===== src/rtl/modport_decoder.sv =====
// RV32I decoder. It latches one instruction, sends its source register addresses over a
// shared port one at a time, then holds the decode until execute and downstream release it.
module modport_decoder #(
    parameter int BUS_WIDTH    = 32,
    parameter int OPCODE_WIDTH = 7,
    parameter int ADDR_WIDTH   = 5
) (
    input  logic                    clk,
    input  logic                    rst,
    input  logic                    instr_valid,
    input  logic [BUS_WIDTH-1:0]    instr,
    input  logic [OPCODE_WIDTH-1:0] op_done,
    input  logic                    next_instr,
    output logic [BUS_WIDTH-1:0]    imme_value,
    output logic [OPCODE_WIDTH-1:0] opcode,
    output logic [ADDR_WIDTH-1:0]   rd_addr,
    output logic [ADDR_WIDTH-1:0]   rs_addr,
    output logic                    rs_addr_sel,
    output logic                    rs_addr_valid
);

    localparam logic [OPCODE_WIDTH-1:0] OPC_OP     = OPCODE_WIDTH'(7'b0110011);
    localparam logic [OPCODE_WIDTH-1:0] OPC_STORE  = OPCODE_WIDTH'(7'b0100011);
    localparam logic [OPCODE_WIDTH-1:0] OPC_BRANCH = OPCODE_WIDTH'(7'b1100011);
    localparam logic [OPCODE_WIDTH-1:0] OPC_OPIMM  = OPCODE_WIDTH'(7'b0010011);
    localparam logic [OPCODE_WIDTH-1:0] OPC_LOAD   = OPCODE_WIDTH'(7'b0000011);
    localparam logic [OPCODE_WIDTH-1:0] OPC_JALR   = OPCODE_WIDTH'(7'b1100111);
    localparam logic [OPCODE_WIDTH-1:0] OPC_LUI    = OPCODE_WIDTH'(7'b0110111);
    localparam logic [OPCODE_WIDTH-1:0] OPC_AUIPC  = OPCODE_WIDTH'(7'b0010111);
    localparam logic [OPCODE_WIDTH-1:0] OPC_JAL    = OPCODE_WIDTH'(7'b1101111);

    typedef enum logic [2:0] {
        S_IDLE,
        S_RS1,
        S_RS2,
        S_WAIT_DONE,
        S_HOLD
    } state_t;

    state_t                  r_state;
    state_t                  w_state_nxt;
    logic [ADDR_WIDTH-1:0]   r_rs1;
    logic [ADDR_WIDTH-1:0]   r_rs2;
    logic                    r_use_rs2;
    logic [OPCODE_WIDTH-1:0] w_opc;
    logic                    w_accept;
    logic                    w_legal;
    logic                    w_use_rs1;
    logic                    w_use_rs2;
    logic                    w_no_rd;
    logic                    w_unused;

    assign w_opc    = instr[OPCODE_WIDTH-1:0];
    assign w_accept = (r_state == S_IDLE) && instr_valid;
    assign w_unused = ^instr[14:12];

    function automatic logic [BUS_WIDTH-1:0] imm_decode(input logic [BUS_WIDTH-1:0] i);
        logic [OPCODE_WIDTH-1:0] op;
        op = i[OPCODE_WIDTH-1:0];
        case (op)
            OPC_OPIMM, OPC_LOAD, OPC_JALR:
                imm_decode = {{(BUS_WIDTH-12){i[31]}}, i[31:20]};
            OPC_STORE:
                imm_decode = {{(BUS_WIDTH-12){i[31]}}, i[31:25], i[11:7]};
            OPC_BRANCH:
                imm_decode = {{(BUS_WIDTH-13){i[31]}}, i[31], i[7], i[30:25], i[11:8], 1'b0};
            OPC_LUI, OPC_AUIPC:
                imm_decode = {i[BUS_WIDTH-1:12], 12'b0};
            OPC_JAL:
                imm_decode = {{(BUS_WIDTH-21){i[31]}}, i[31], i[19:12], i[20], i[30:21], 1'b0};
            default:
                imm_decode = '0;
        endcase
    endfunction

    always_comb begin
        w_legal   = 1'b1;
        w_use_rs1 = 1'b0;
        w_use_rs2 = 1'b0;
        w_no_rd   = 1'b0;
        case (w_opc)
            OPC_OP: begin
                w_use_rs1 = 1'b1;
                w_use_rs2 = 1'b1;
            end
            OPC_STORE, OPC_BRANCH: begin
                w_use_rs1 = 1'b1;
                w_use_rs2 = 1'b1;
                w_no_rd   = 1'b1;
            end
            OPC_OPIMM, OPC_LOAD, OPC_JALR: w_use_rs1 = 1'b1;
            OPC_LUI, OPC_AUIPC, OPC_JAL:   w_use_rs1 = 1'b0;
            default:                       w_legal   = 1'b0;
        endcase
    end

    always_comb begin
        w_state_nxt = r_state;
        case (r_state)
            S_IDLE: begin
                // An illegal opcode is zeroed on the outputs and the decoder stays ready.
                if (instr_valid && w_legal) begin
                    w_state_nxt = w_use_rs1 ? S_RS1 : S_WAIT_DONE;
                end
            end
            S_RS1:       w_state_nxt = r_use_rs2 ? S_RS2 : S_WAIT_DONE;
            S_RS2:       w_state_nxt = S_WAIT_DONE;
            S_WAIT_DONE: if (op_done == opcode) w_state_nxt = S_HOLD;
            S_HOLD:      if (next_instr) w_state_nxt = S_IDLE;
            default:     w_state_nxt = S_IDLE;
        endcase
    end

    always_ff @(posedge clk) begin
        if (rst) begin
            r_state <= S_IDLE;
        end else begin
            r_state <= w_state_nxt;
        end
    end

    always_ff @(posedge clk) begin
        if (w_accept) begin
            r_rs1     <= instr[15 +: ADDR_WIDTH];
            r_rs2     <= instr[20 +: ADDR_WIDTH];
            r_use_rs2 <= w_use_rs2;
        end
    end

    // Port outputs lag the state by one edge: the RS1/RS2 cycles are driven on leaving them.
    always_ff @(posedge clk) begin
        if (rst) begin
            imme_value    <= '0;
            opcode        <= '0;
            rd_addr       <= '0;
            rs_addr       <= '0;
            rs_addr_sel   <= 1'b0;
            rs_addr_valid <= 1'b0;
        end else begin
            rs_addr_valid <= (r_state == S_RS1) || (r_state == S_RS2);
            if (r_state == S_RS1) begin
                rs_addr     <= r_rs1;
                rs_addr_sel <= 1'b0;
            end else if (r_state == S_RS2) begin
                rs_addr     <= r_rs2;
                rs_addr_sel <= 1'b1;
            end
            if (w_accept) begin
                opcode     <= w_legal ? w_opc : '0;
                rd_addr    <= (w_legal && !w_no_rd) ? instr[7 +: ADDR_WIDTH] : '0;
                imme_value <= imm_decode(instr);
            end
        end
    end

endmodule


===== config.mk =====
export PLATFORM = asap7
export DESIGN_NAME = modport_decoder
export DESIGN_NICKNAME = d
export VERILOG_FILES = /design/src/rtl/modport_decoder.sv
export SDC_FILE = /design/constraint.sdc
export NUM_CORES = 1
export LEC_CHECK = 0
export BUFFER_PORTS_ARGS = -buffer_cell BUFx3_ASAP7_75t_R
export CAP_MARGIN = 10
export CORE_UTILIZATION = 45
export CORNER = WC
export CTS_BUF_LIST = BUFx2_ASAP7_75t_R
export CTS_CLUSTER_SIZE = 25
export DETAILED_ROUTE_END_ITERATION = 12
export PLACE_DENSITY = 0.77
export SYNTH_ARGS = -nofsm -noshare
export SYNTH_HDL_FRONTEND = slang
export SYNTH_SLANG_ARGS = --single-unit
export TNS_END_PERCENT = 1

===== constraint.sdc =====
# times in ps, capacitances in fF
create_clock -name clk -period 975 [get_ports clk]
set_clock_uncertainty 20 [all_clocks]
set_input_delay 48.75 -clock clk [delete_from_list [all_inputs] [get_ports clk]]
set_output_delay 48.75 -clock clk [all_outputs]
set_load 0.5 [all_outputs]

==> flow_summary.ini, run 1 <==
[run_status]
status = finished, final reports clean

[timing]
fin_ws_ps = 366
tightest_slew_ps = 277
rsz0062_at_grt = false
fin_crit_sh_pct = 62.4
slew_headroom_pct = 13.6
fin_setup_tns_ps = 0
min_period_ps = 609
hold_viol = 0
hold_slack_ps = 5.95
setup_viol = 0
drv_slew = 0
fmaxAchievable_mhz = 1640

[route]
antenna_left = 0
post_drt_wl_per_cell_um = 1.74
dr_total_vias = 3639
dr.first_iter.drc_count = 97
firstDrtPassIters = 6
drc = 0
vias_per_cell = 6.32
wirelength_um = 1010

[setup_path]
cpMostUsedCell = BUFx2
critPathRequiredTime_ps = 1031
crit_fanout = 25
critPathArrivalTime_ps = 665
setup.worst_path.class = flip-flop to flip-flop
max_stage_delay_ps = 123
end_kind = flip-flop
timing.rr.start = r_state[0]$_SDFFE_PP0P_
crit_chain = AND3x1 > NAND2x1 > BUFx2 > NOR2x1 > AOI221x1 > BUFx2
startpoint_type = flip-flop
rr_endpoint = imme_value[14]$_SDFFE_PP0P_
r2r_slack_ps = 366
slowest_stage = DFFHQNx1
r2r_cells = 6

[global_routing]
grt_overflow_total = 0
grt_pass1_vias = 3482
grt_pass1_wl_um = 1600
grt_max_degree = 48
grt_usage_pct = 8.33

[place]
place_congestion = 0.556
dp_cells = 490
port_buffers = 93
post-place-ws_ps = 414
hpwl_um = 704

[cells_and_area]
finalNonFillerCells = 576
area_growth_pct = 28.8
utilization_pct = 59.3
fin_nets = 540
diodes = 0
drive_above_1_share_pct = 51.8

[synthesis]
avgSynthCellArea_um2 = 0.129
yosys.area.top_type = DFFHQNx1
synth_cells = 360
yosysSeqAreaShare_pct = 40.2
synth-seq-cells = 64
syn_area_um2 = 46.5
synth_warnings = 1
synth_nets = 403
yosys.area.top_type_share_pct = 40.2
yosys.cell_types.count = 32
synthTopCellsByArea = DFFHQNx1 (40%), INVx1 (5.9%), OA21x2 (5.5%), OA211x2 (4.3%), AOI221x1 (3.5%)

[power]
powerDensity_nw_per_um2 = 3880
leakage_uw = 0.796
irDropWorstVdd_mv = 1.60

[clock_network]
cts.sinks = 64
htree_num_levels = 3
clk_latency_ps = 98
path_clk_slew_ps = 60
cts_buffers = 9
root_buffer = BUFx2
cts_tree = built
ctsLongestPathBuffers = 2
postCtsSetupRepairBufs = 0

[hold_path]
worstHoldStart = instr[27]
hp-class = input port to flip-flop
worstHoldPathCells = 4
whs_endpoint = imme_value[7]$_SDFFE_PP0P_

[run]
drv_cap = 0

[die]
design.core.area_um2 = 101
initial_core_util_pct = 46.1
fp-row-count = 37
fp.dieArea_um2 = 148
die_w_um = 12.2
die_h_um = 12.2
io_pins = 94
==> stage by stage <==
stage / cell area (um2) / total power (uW)
floorplan: 46.5 / 180
global placement: 53.2 / 194
detailed placement: 53.2 / 195
CTS: 58.7 / 232
global route: 59.9 / 242
finish: 59.9 / 232
==> cells by family (layout without fill, tap and decap cells) <==
family / count (synthesis) / count (layout) / synth area share [%]
DFF: 64 / 64 / 40.2
and+or+nand+nor: 83 / 83 / 16.3
buffers and inverters: 102 / 244 / 13.9
AOI/OAI and AO/OA: 105 / 105 / 27.6
xor gates and xnor gates: 6 / 6 / 2.07
==> registers in the layout (all words and copies together) (netlist names) <==
register,count
rs_addr,5
r_rs1,5
r_use_rs2,1
opcode,6
r_state,3
r_rs2,5
imme_value,32
rs_addr_valid,1
rs_addr_sel,1
rd_addr,5
==> timing repair <==
item / CTS / global route
gates resized for setup: 0 / 0
endpoints found under the hold margin: 46 / 17
hold buffers: 54 / 16
==> placed cells by master (no fill, tap or decap), drive strengths merged, types with 2 or more instances in the layout <==
| master | instances |
|---|---|
| NAND2 | 14 |
| INV | 70 |
| OR2 | 8 |
| AO21 | 18 |
| OA21 | 25 |
| OR5 | 2 |
| AO22 | 8 |
| AO221 | 10 |
| OR4 | 3 |
| OR3 | 4 |
| AOI221 | 8 |
| BUF | 173 |
| NOR2 | 12 |
| AOI211 | 6 |
| DFFHQN | 64 |
| AOI21 | 4 |
| AO32 | 8 |
| OA211 | 17 |
| AND4 | 4 |
| AND3 | 18 |
| AND2 | 17 |
| XOR2 | 6 |
==> final cells by class <==
| type | count | area, um2 |
|---|---|---|
| fillers | 513 | 41.0 |
| multi-input cells | 194 | 21.4 |
| flip-flops and latches | 64 | 18.7 |
| repair buffers | 164 | 13.3 |
| inverters | 64 | 2.83 |
| well taps | 74 | 2.16 |
| clock inverters | 7 | 0.875 |
| clock buffers | 9 | 0.656 |
==> layer usage <==
layer  wire (um)  global-route usage (%)
M3           461                    15.8
M4           113                    3.41
M5            46                    3.56
M6             0                       0
M7             0                       0
M2           383                    18.3
==> synthesized netlist by cell type, drive strengths merged <==
library cell / n
DFFHQN: 64
INV: 64
BUF: 38
OA21: 25
AND3: 18
AO21: 18
AND2: 17
OA211: 17
NAND2: 14
NOR2: 12
AO221: 10
AO22: 8
AO32: 8
AOI221: 8
OR2: 8
AOI211: 6
XOR2: 6
AND4: 4
AOI21: 4
OR3: 4
OR4: 3
OR5: 2
AND5: 1
OAI21: 1
==> how the worst max path moves through the flow <==
stage                                 start                           to  slack (ps)  cells past startpoint
floorplan           r_state[0]$_SDFFE_PP0P_       opcode[4]$_SDFFE_PP0P_         559                      6
global placement    r_state[0]$_SDFFE_PP0P_  imme_value[14]$_SDFFE_PP0P_         430                      5
detailed placement  r_state[0]$_SDFFE_PP0P_  imme_value[17]$_SDFFE_PP0P_         414                      5
CTS                 r_state[0]$_SDFFE_PP0P_  imme_value[14]$_SDFFE_PP0P_         378                      6
global route        r_state[0]$_SDFFE_PP0P_  imme_value[14]$_SDFFE_PP0P_         343                      6
finish              r_state[0]$_SDFFE_PP0P_  imme_value[14]$_SDFFE_PP0P_         366                      6
==> worst max-delay path, delay by kind of cell, from the launching register on <==
kind / cells / cell delay [ps]
buffers and inverters: 2 / 153
AOI/OAI and AO/OA: 1 / 32
DFF: 1 / 123
and+or+nand+nor: 3 / 250
==> power by group <==
part           switching [uW]  internal [uW]  leakage (uW)
Sequential               8.97           89.6         0.173
Clock                    25.7           10.9        0.0196
Combinational            43.9           52.3         0.604
Total                    78.5            153         0.796
(Power assumes the default switching activity.)
==> inputs of run 2 (changes only) <==
- ABC_AREA: unset -> 1
- clock period: 975 -> 570 ps (I/O delays scaled with it)
==> run 2 against run 1 <==
- worst setup slack worse by 250 ps
- die area is 4.9% higher
- combinational power is 17% higher
- clock power is 41% higher
- critical path type unchanged
==> flow_summary.ini, run 2 <==
[synthesis]
yosysSeqAreaShare_pct = 37.9
yosys.area_share.simple_pct = 20.9
synth_compound_area_share_pct = 28.0
synthFlopType = DFFHQNx1
ys_top_cells_by_count = INVx1 (71), DFFHQNx1 (64), AOI21x1 (54)
synthArstFlopShare_pct = 0
synth_xor_area_share_pct = 1.63
syn_area_um2 = 49.2
synth-seq-cells = 64
avgSynthCellArea_um2 = 0.121
synth_comb_area_leader = compound AO/OA/AOI/OAI gates
synthTopCellsByArea = DFFHQNx1 (38%), AOI21x1 (13%), NAND2x1 (7.8%), AO21x1 (6.6%), INVx1 (6.3%)
synthAdderAreaFrac_pct = 0
synth_nets = 451
synth.most_common_cell = INVx1
synth_cells = 408
yosys.area.top_type = DFFHQNx1
yosys.area.top_type_share_pct = 37.9
yosys.cell_types.count = 28
synth_warnings = 1

[clock_network]
cts_buffers = 9
ctsLongestPathBuffers = 2
clk_latency_ps = 93
cts_resized = 0
cts.sinks = 64
path_clk_slew_ps = 48
htree_num_levels = 3
root_buffer = BUFx2
cts_tree = built

[timing]
min_period_ps = 458
fin_crit_sh_pct = 80.3
drv_slew = 0
rsz0062_at_grt = false
hold_viol = 0
tightest_slew_ps = 210
fin_ws_ps = 112
setup_viol = 0
slew_headroom_pct = 34.4
fin_setup_tns_ps = 0
fmaxAchievable_mhz = 2190

[route]
drc = 0
wl_m3_um = 573
wirelength_um = 1140
post_drt_wl_per_cell_um = 1.68
dr.first_iter.drc_count = 52
dr_total_vias = 4169
wl_m4_um = 100
wl_m2_um = 393
antenna_left = 0
vias_per_cell = 6.14
firstDrtPassIters = 4

[setup_path]
crit_chain = AND3x1 > BUFx2 > INVx1 > NOR2x2 > NAND2x1 > BUFx2 > AOI21x1 > BUFx2
setup.worst_path.class = flip-flop to flip-flop
r2r_cells = 8
crit_family = buffers and inverters
end_kind = flip-flop
path_buf_inv = 4
critPathRequiredTime_ps = 625
startpoint = r_state[2]$_SDFFE_PP0P_
slowest_stage = DFFHQNx1
crit_fanout = 16
cpMostUsedCell = BUFx2
timing.rr.start = r_state[2]$_SDFFE_PP0P_
max_stage_delay_ps = 105
cp_num_cells = 8
r2r_slack_ps = 112
critPathArrivalTime_ps = 513
startpoint_type = flip-flop

[global_routing]
grt_pass1_wl_um = 1870
grt_max_degree = 42
grt_usage_pct = 9.42
grt_overflow_total = 0
grt_pass1_vias = 4289

[cells_and_area]
final_common_cell = BUFx2
diodes = 0
drive_above_1_share_pct = 44.1
fillCellCount = 573
utilization_pct = 62.4
regMostFlops = imme_value
largestRegisters = imme_value x32, opcode x6
area_growth_pct = 35.5
fin_nets = 642
final_cell_mix = BUFx2 (125), BUFx3 (93), INVx1 (71), DFFHQNx1 (64), AOI21x1 (54)
largest_register_ff_count = 32

[hold_path]
worstHoldPathCells = 6
worstHoldStart = instr[3]
hp-class = input port to flip-flop

[die]
die_h_um = 12.5
fp-row-count = 38
die_w_um = 12.5
design.core.area_um2 = 107
initial_core_util_pct = 46.0
io_pins = 94
fp.dieArea_um2 = 155

[place]
hpwl_um = 794
post-place-ws_ps = 146
place_congestion = 0.554
port_buffers = 93

[power]
irDropWorstVdd_mv = 2.30
comb_power_share_pct = 36.3
clockPowerShare_pct = 16.6
p_switching_uw = 103
internal-power_uw = 208
powerDensity_nw_per_um2 = 4680
leakage_uw = 0.884
seqPwrFrac_pct = 47.1
swShare_pct = 33.0

[run]
drv_cap = 0

[run_status]
status = finished, final reports clean
-- run 2: cell count changes after synthesis, sizes merged, moves of 10 or more --
cell   previous run  this run
AOI21             4        54
NAND2            14        47
AO21             18        37
OA21             25         9
INV              64        75
OA211            17         6
AO221            10         0
-- run 2: final timing paths --
kind                                               end
worst max-delay path            opcode[5]$_SDFFE_PP0P_
worst min-delay path               r_use_rs2$_DFFE_PP_
worst max register to register  opcode[5]$_SDFFE_PP0P_
worst min register to register     r_use_rs2$_DFFE_PP_
-- run 2: logic make-up (layout without fill, tap and decap cells) --
family	Yosys count	after routing
simple gates	109	109
compound gates	126	126
xor+xnor	5	5
buf+inv	104	299
flops	64	64
-- run 2: layout make-up --
class / instances / area (um2) / share of cell area (%)
inverters: 75 / 3.37 / 5.05
clock inverters: 6 / 0.365 / 0.546
multi-input cells: 240 / 24.9 / 37.3
well taps: 76 / 2.22 / 3.32
clock buffers: 9 / 0.656 / 0.983
flip-flops and latches: 64 / 18.7 / 28.0
repair buffers: 209 / 16.6 / 24.9
-- run 2: metal layers --
| layer | global-route usage, % | part of all wire, % | up-vias |
|---|---|---|---|
| M1 | - | - | 1688 |
| M2 | 18.8 | 35 | 2166 |
| M3 | 19.7 | 50 | 244 |
| M4 | 3.01 | 8.8 | 71 |
| M5 | 4.44 | 6.2 | 0 |
| M6 | 0 | 0 | 0 |
| M7 | 0 | 0 | - |
-- run 2: power groups by stage --
stage | registers [uW] | clock network (uW) | logic (uW)
3_3_place_gp | 152 | 0 | 102
6_report | 147 | 51.7 | 113
2_1_floorplan | 151 | 0 | 76.8
3_5_place_dp | 152 | 0 | 103
5_1_grt | 148 | 55.1 | 120
4_1_cts | 147 | 51.7 | 113
-- run 2: what timing repair did --
action / CTS / global route
setup buffers: 0 / 0
hold endpoints to repair: 55 / 3
hold buffers: 110 / 2
-- run 2: metrics by stage --
stage	instances	hold WS [ps]	power [uW]	area [um2]
finish	679	3.96	312	66.7
global route	679	3.73	323	66.7
CTS	677	0.946	312	66.6
detailed placement	552	44.6	255	57.5
global placement	552	44.1	254	57.5
floorplan	408	18.0	227	49.2
-- run 2: worst register-to-register path: stages (launching register included) --
cell and delay (ps):
DFFHQNx1 105, AND3x1 54, BUFx2 70, INVx1 49, NOR2x2 38, NAND2x1 20, BUFx2 32, AOI21x1 16
BUFx2 36
==> inputs of run 3 (changes only) <==
- clock period: 570 -> 480 ps (I/O delays scaled with it)
==> run 3 against run 2 <==
- utilization grew 1.2 points
- via count grew 1.5%
- cell count grew 2.4%
- register-to-register slack lost 59 ps
- sequential share of layout area shrank 0.53 points
- worst hold slack gained 2.7 ps
- critical endpoint unchanged
- fmax grew 7.2%
- first-iteration DRC count grew 60%
- die area is the same
- non-clock buffer count grew 15
- routed wire length grew 3.3%
==> flow_summary.ini, run 3 (same netlist as run 2, synthesis figures left out) <==
[setup_path]
critPathRequiredTime_ps = 533
critPathArrivalTime_ps = 479
setup.worst_path.class = flip-flop to flip-flop
startpoint_type = flip-flop
end_kind = flip-flop
r2r_cells = 7
crit_fanout = 16

[clock_network]
clk_latency_ps = 98
htree_num_levels = 3
root_buffer = BUFx2
cts_resized = 0
postCtsSetupRepairBufs = 0
cts.sinks = 64
ctsHoldBuffers = 115
path_clk_slew_ps = 49
cts_buffers = 9
ctsLongestPathBuffers = 2
cts_tree = built

[route]
post_drt_wl_per_cell_um = 1.69
dr_total_vias = 4231
vias_per_cell = 6.09
firstDrtPassIters = 3
dr.first_iter.drc_count = 83
antenna_left = 0
drc = 0
wirelength_um = 1180

[timing]
fin_setup_tns_ps = 0
fin_crit_sh_pct = 88.9
slew_headroom_pct = 33.0
hold_slack_ps = 6.61
setup_viol = 0
drv_slew = 0
tightest_slew_ps = 214
rsz0062_at_grt = false
hold_viol = 0
fmaxAchievable_mhz = 2340
min_period_ps = 427

[global_routing]
grt_pass1_vias = 4238
grt_overflow_total = 0
grt_pass1_wl_um = 1900
use_m2_pct = 19.4
grt_usage_pct = 9.58
grt_use_m3_pct = 20.6
gr-max-usage-layer = M3
grt_max_degree = 21
grtUsagem4_pct = 2.85

[place]
hpwl_um = 787
port_buffers = 93
place_congestion = 0.546

[run_status]
status = finished, final reports clean

[run]
drv_cap = 0

[hold_path]
worstHoldPathCells = 6
hp-class = input port to flip-flop

[cells_and_area]
regArea_um2 = 18.7
final_cell_mix = BUFx2 (141), BUFx3 (94), INVx1 (71), DFFHQNx1 (64), AOI21x1 (54)
regMostFlops = imme_value
area_growth_pct = 38.2
largest_register_ff_count = 32
final_common_cell = BUFx2
largestRegisters = imme_value x32, opcode x6
fillCellCount = 548
fin_nets = 657
multi_input_area_um2 = 24.9
drive_above_1_share_pct = 45.6
diodes = 0

[power]
powerDensity_nw_per_um2 = 5610
leakage_uw = 0.901
irDropWorstVdd_mv = 2.50

[die]
io_pins = 94
die_w_um = 12.5
design.core.area_um2 = 107
fp-row-count = 38
fp.dieArea_um2 = 155
initial_core_util_pct = 46.0
die_h_um = 12.5
[run 3: changes by cell type in the layout (fill, tap and decap cells not counted)]
cell,before,now
INVx2,8,4
BUFx2,125,141
BUFx3,93,94
INVx5,0,1
INVx4,1,3
[run 3: cell type report]
class,count,area share [%]
clock buffers,11,1.18
clock inverters,5,0.600
inverters,75,4.95
multi-input cells,240,36.5
flip-flops and latches,64,27.4
well taps,76,3.26
repair buffers,224,26.0
[run 3: stage by stage]
| stage | worst slack (ps) | instances | power (uW) | area [um2] | util [%] |
|---|---|---|---|---|---|
| floorplan | 89.1 | 408 | 270 | 49.2 | - |
| global placement | 88.3 | 556 | 302 | 57.8 | 54.1 |
| detailed placement | 83.7 | 556 | 303 | 57.8 | 54.1 |
| CTS | 58.3 | 687 | 380 | 67.4 | 63.1 |
| global route | 39.5 | 695 | 394 | 68.0 | 63.6 |
| finish | 53.3 | 695 | 381 | 68.0 | 63.6 |
[run 3: worst paths after layout]
check | startpoint | end | slack, ps
worst max register to register | r_state[2]$_SDFFE_PP0P_ | opcode[5]$_SDFFE_PP0P_ | 53
worst min-delay path | instr[5] | r_use_rs2$_DFFE_PP_ | 7
worst min register to register | r_rs1[2]$_DFFE_PP_ | r_rs1[2]$_DFFE_PP_ | 76
worst max-delay path | r_state[2]$_SDFFE_PP0P_ | opcode[5]$_SDFFE_PP0P_ | 53
[run 3: critical path, cell delays in order, from the launching register on]
cell and delay, ps:
DFFHQNx1 104, AND3x1 53, BUFx2 69, INVx1 48, NOR2x2 38, NAND2x1 19
BUFx2 32, AOI21x1 17
[run 3: power by group]
| group | internal, uW | switching [uW] |
|---|---|---|
| clock network | 21.8 | 47.0 |
| registers | 163 | 11.4 |
| logic | 69.5 | 67.6 |
[run 3: per-layer routing]
layer | up-vias | wire length [um]
M6 | 0 | 0
M5 | 0 | 60
M1 | 1719 | -
M2 | 2176 | 400
M7 | - | 0
M3 | 266 | 605
M4 | 70 | 111
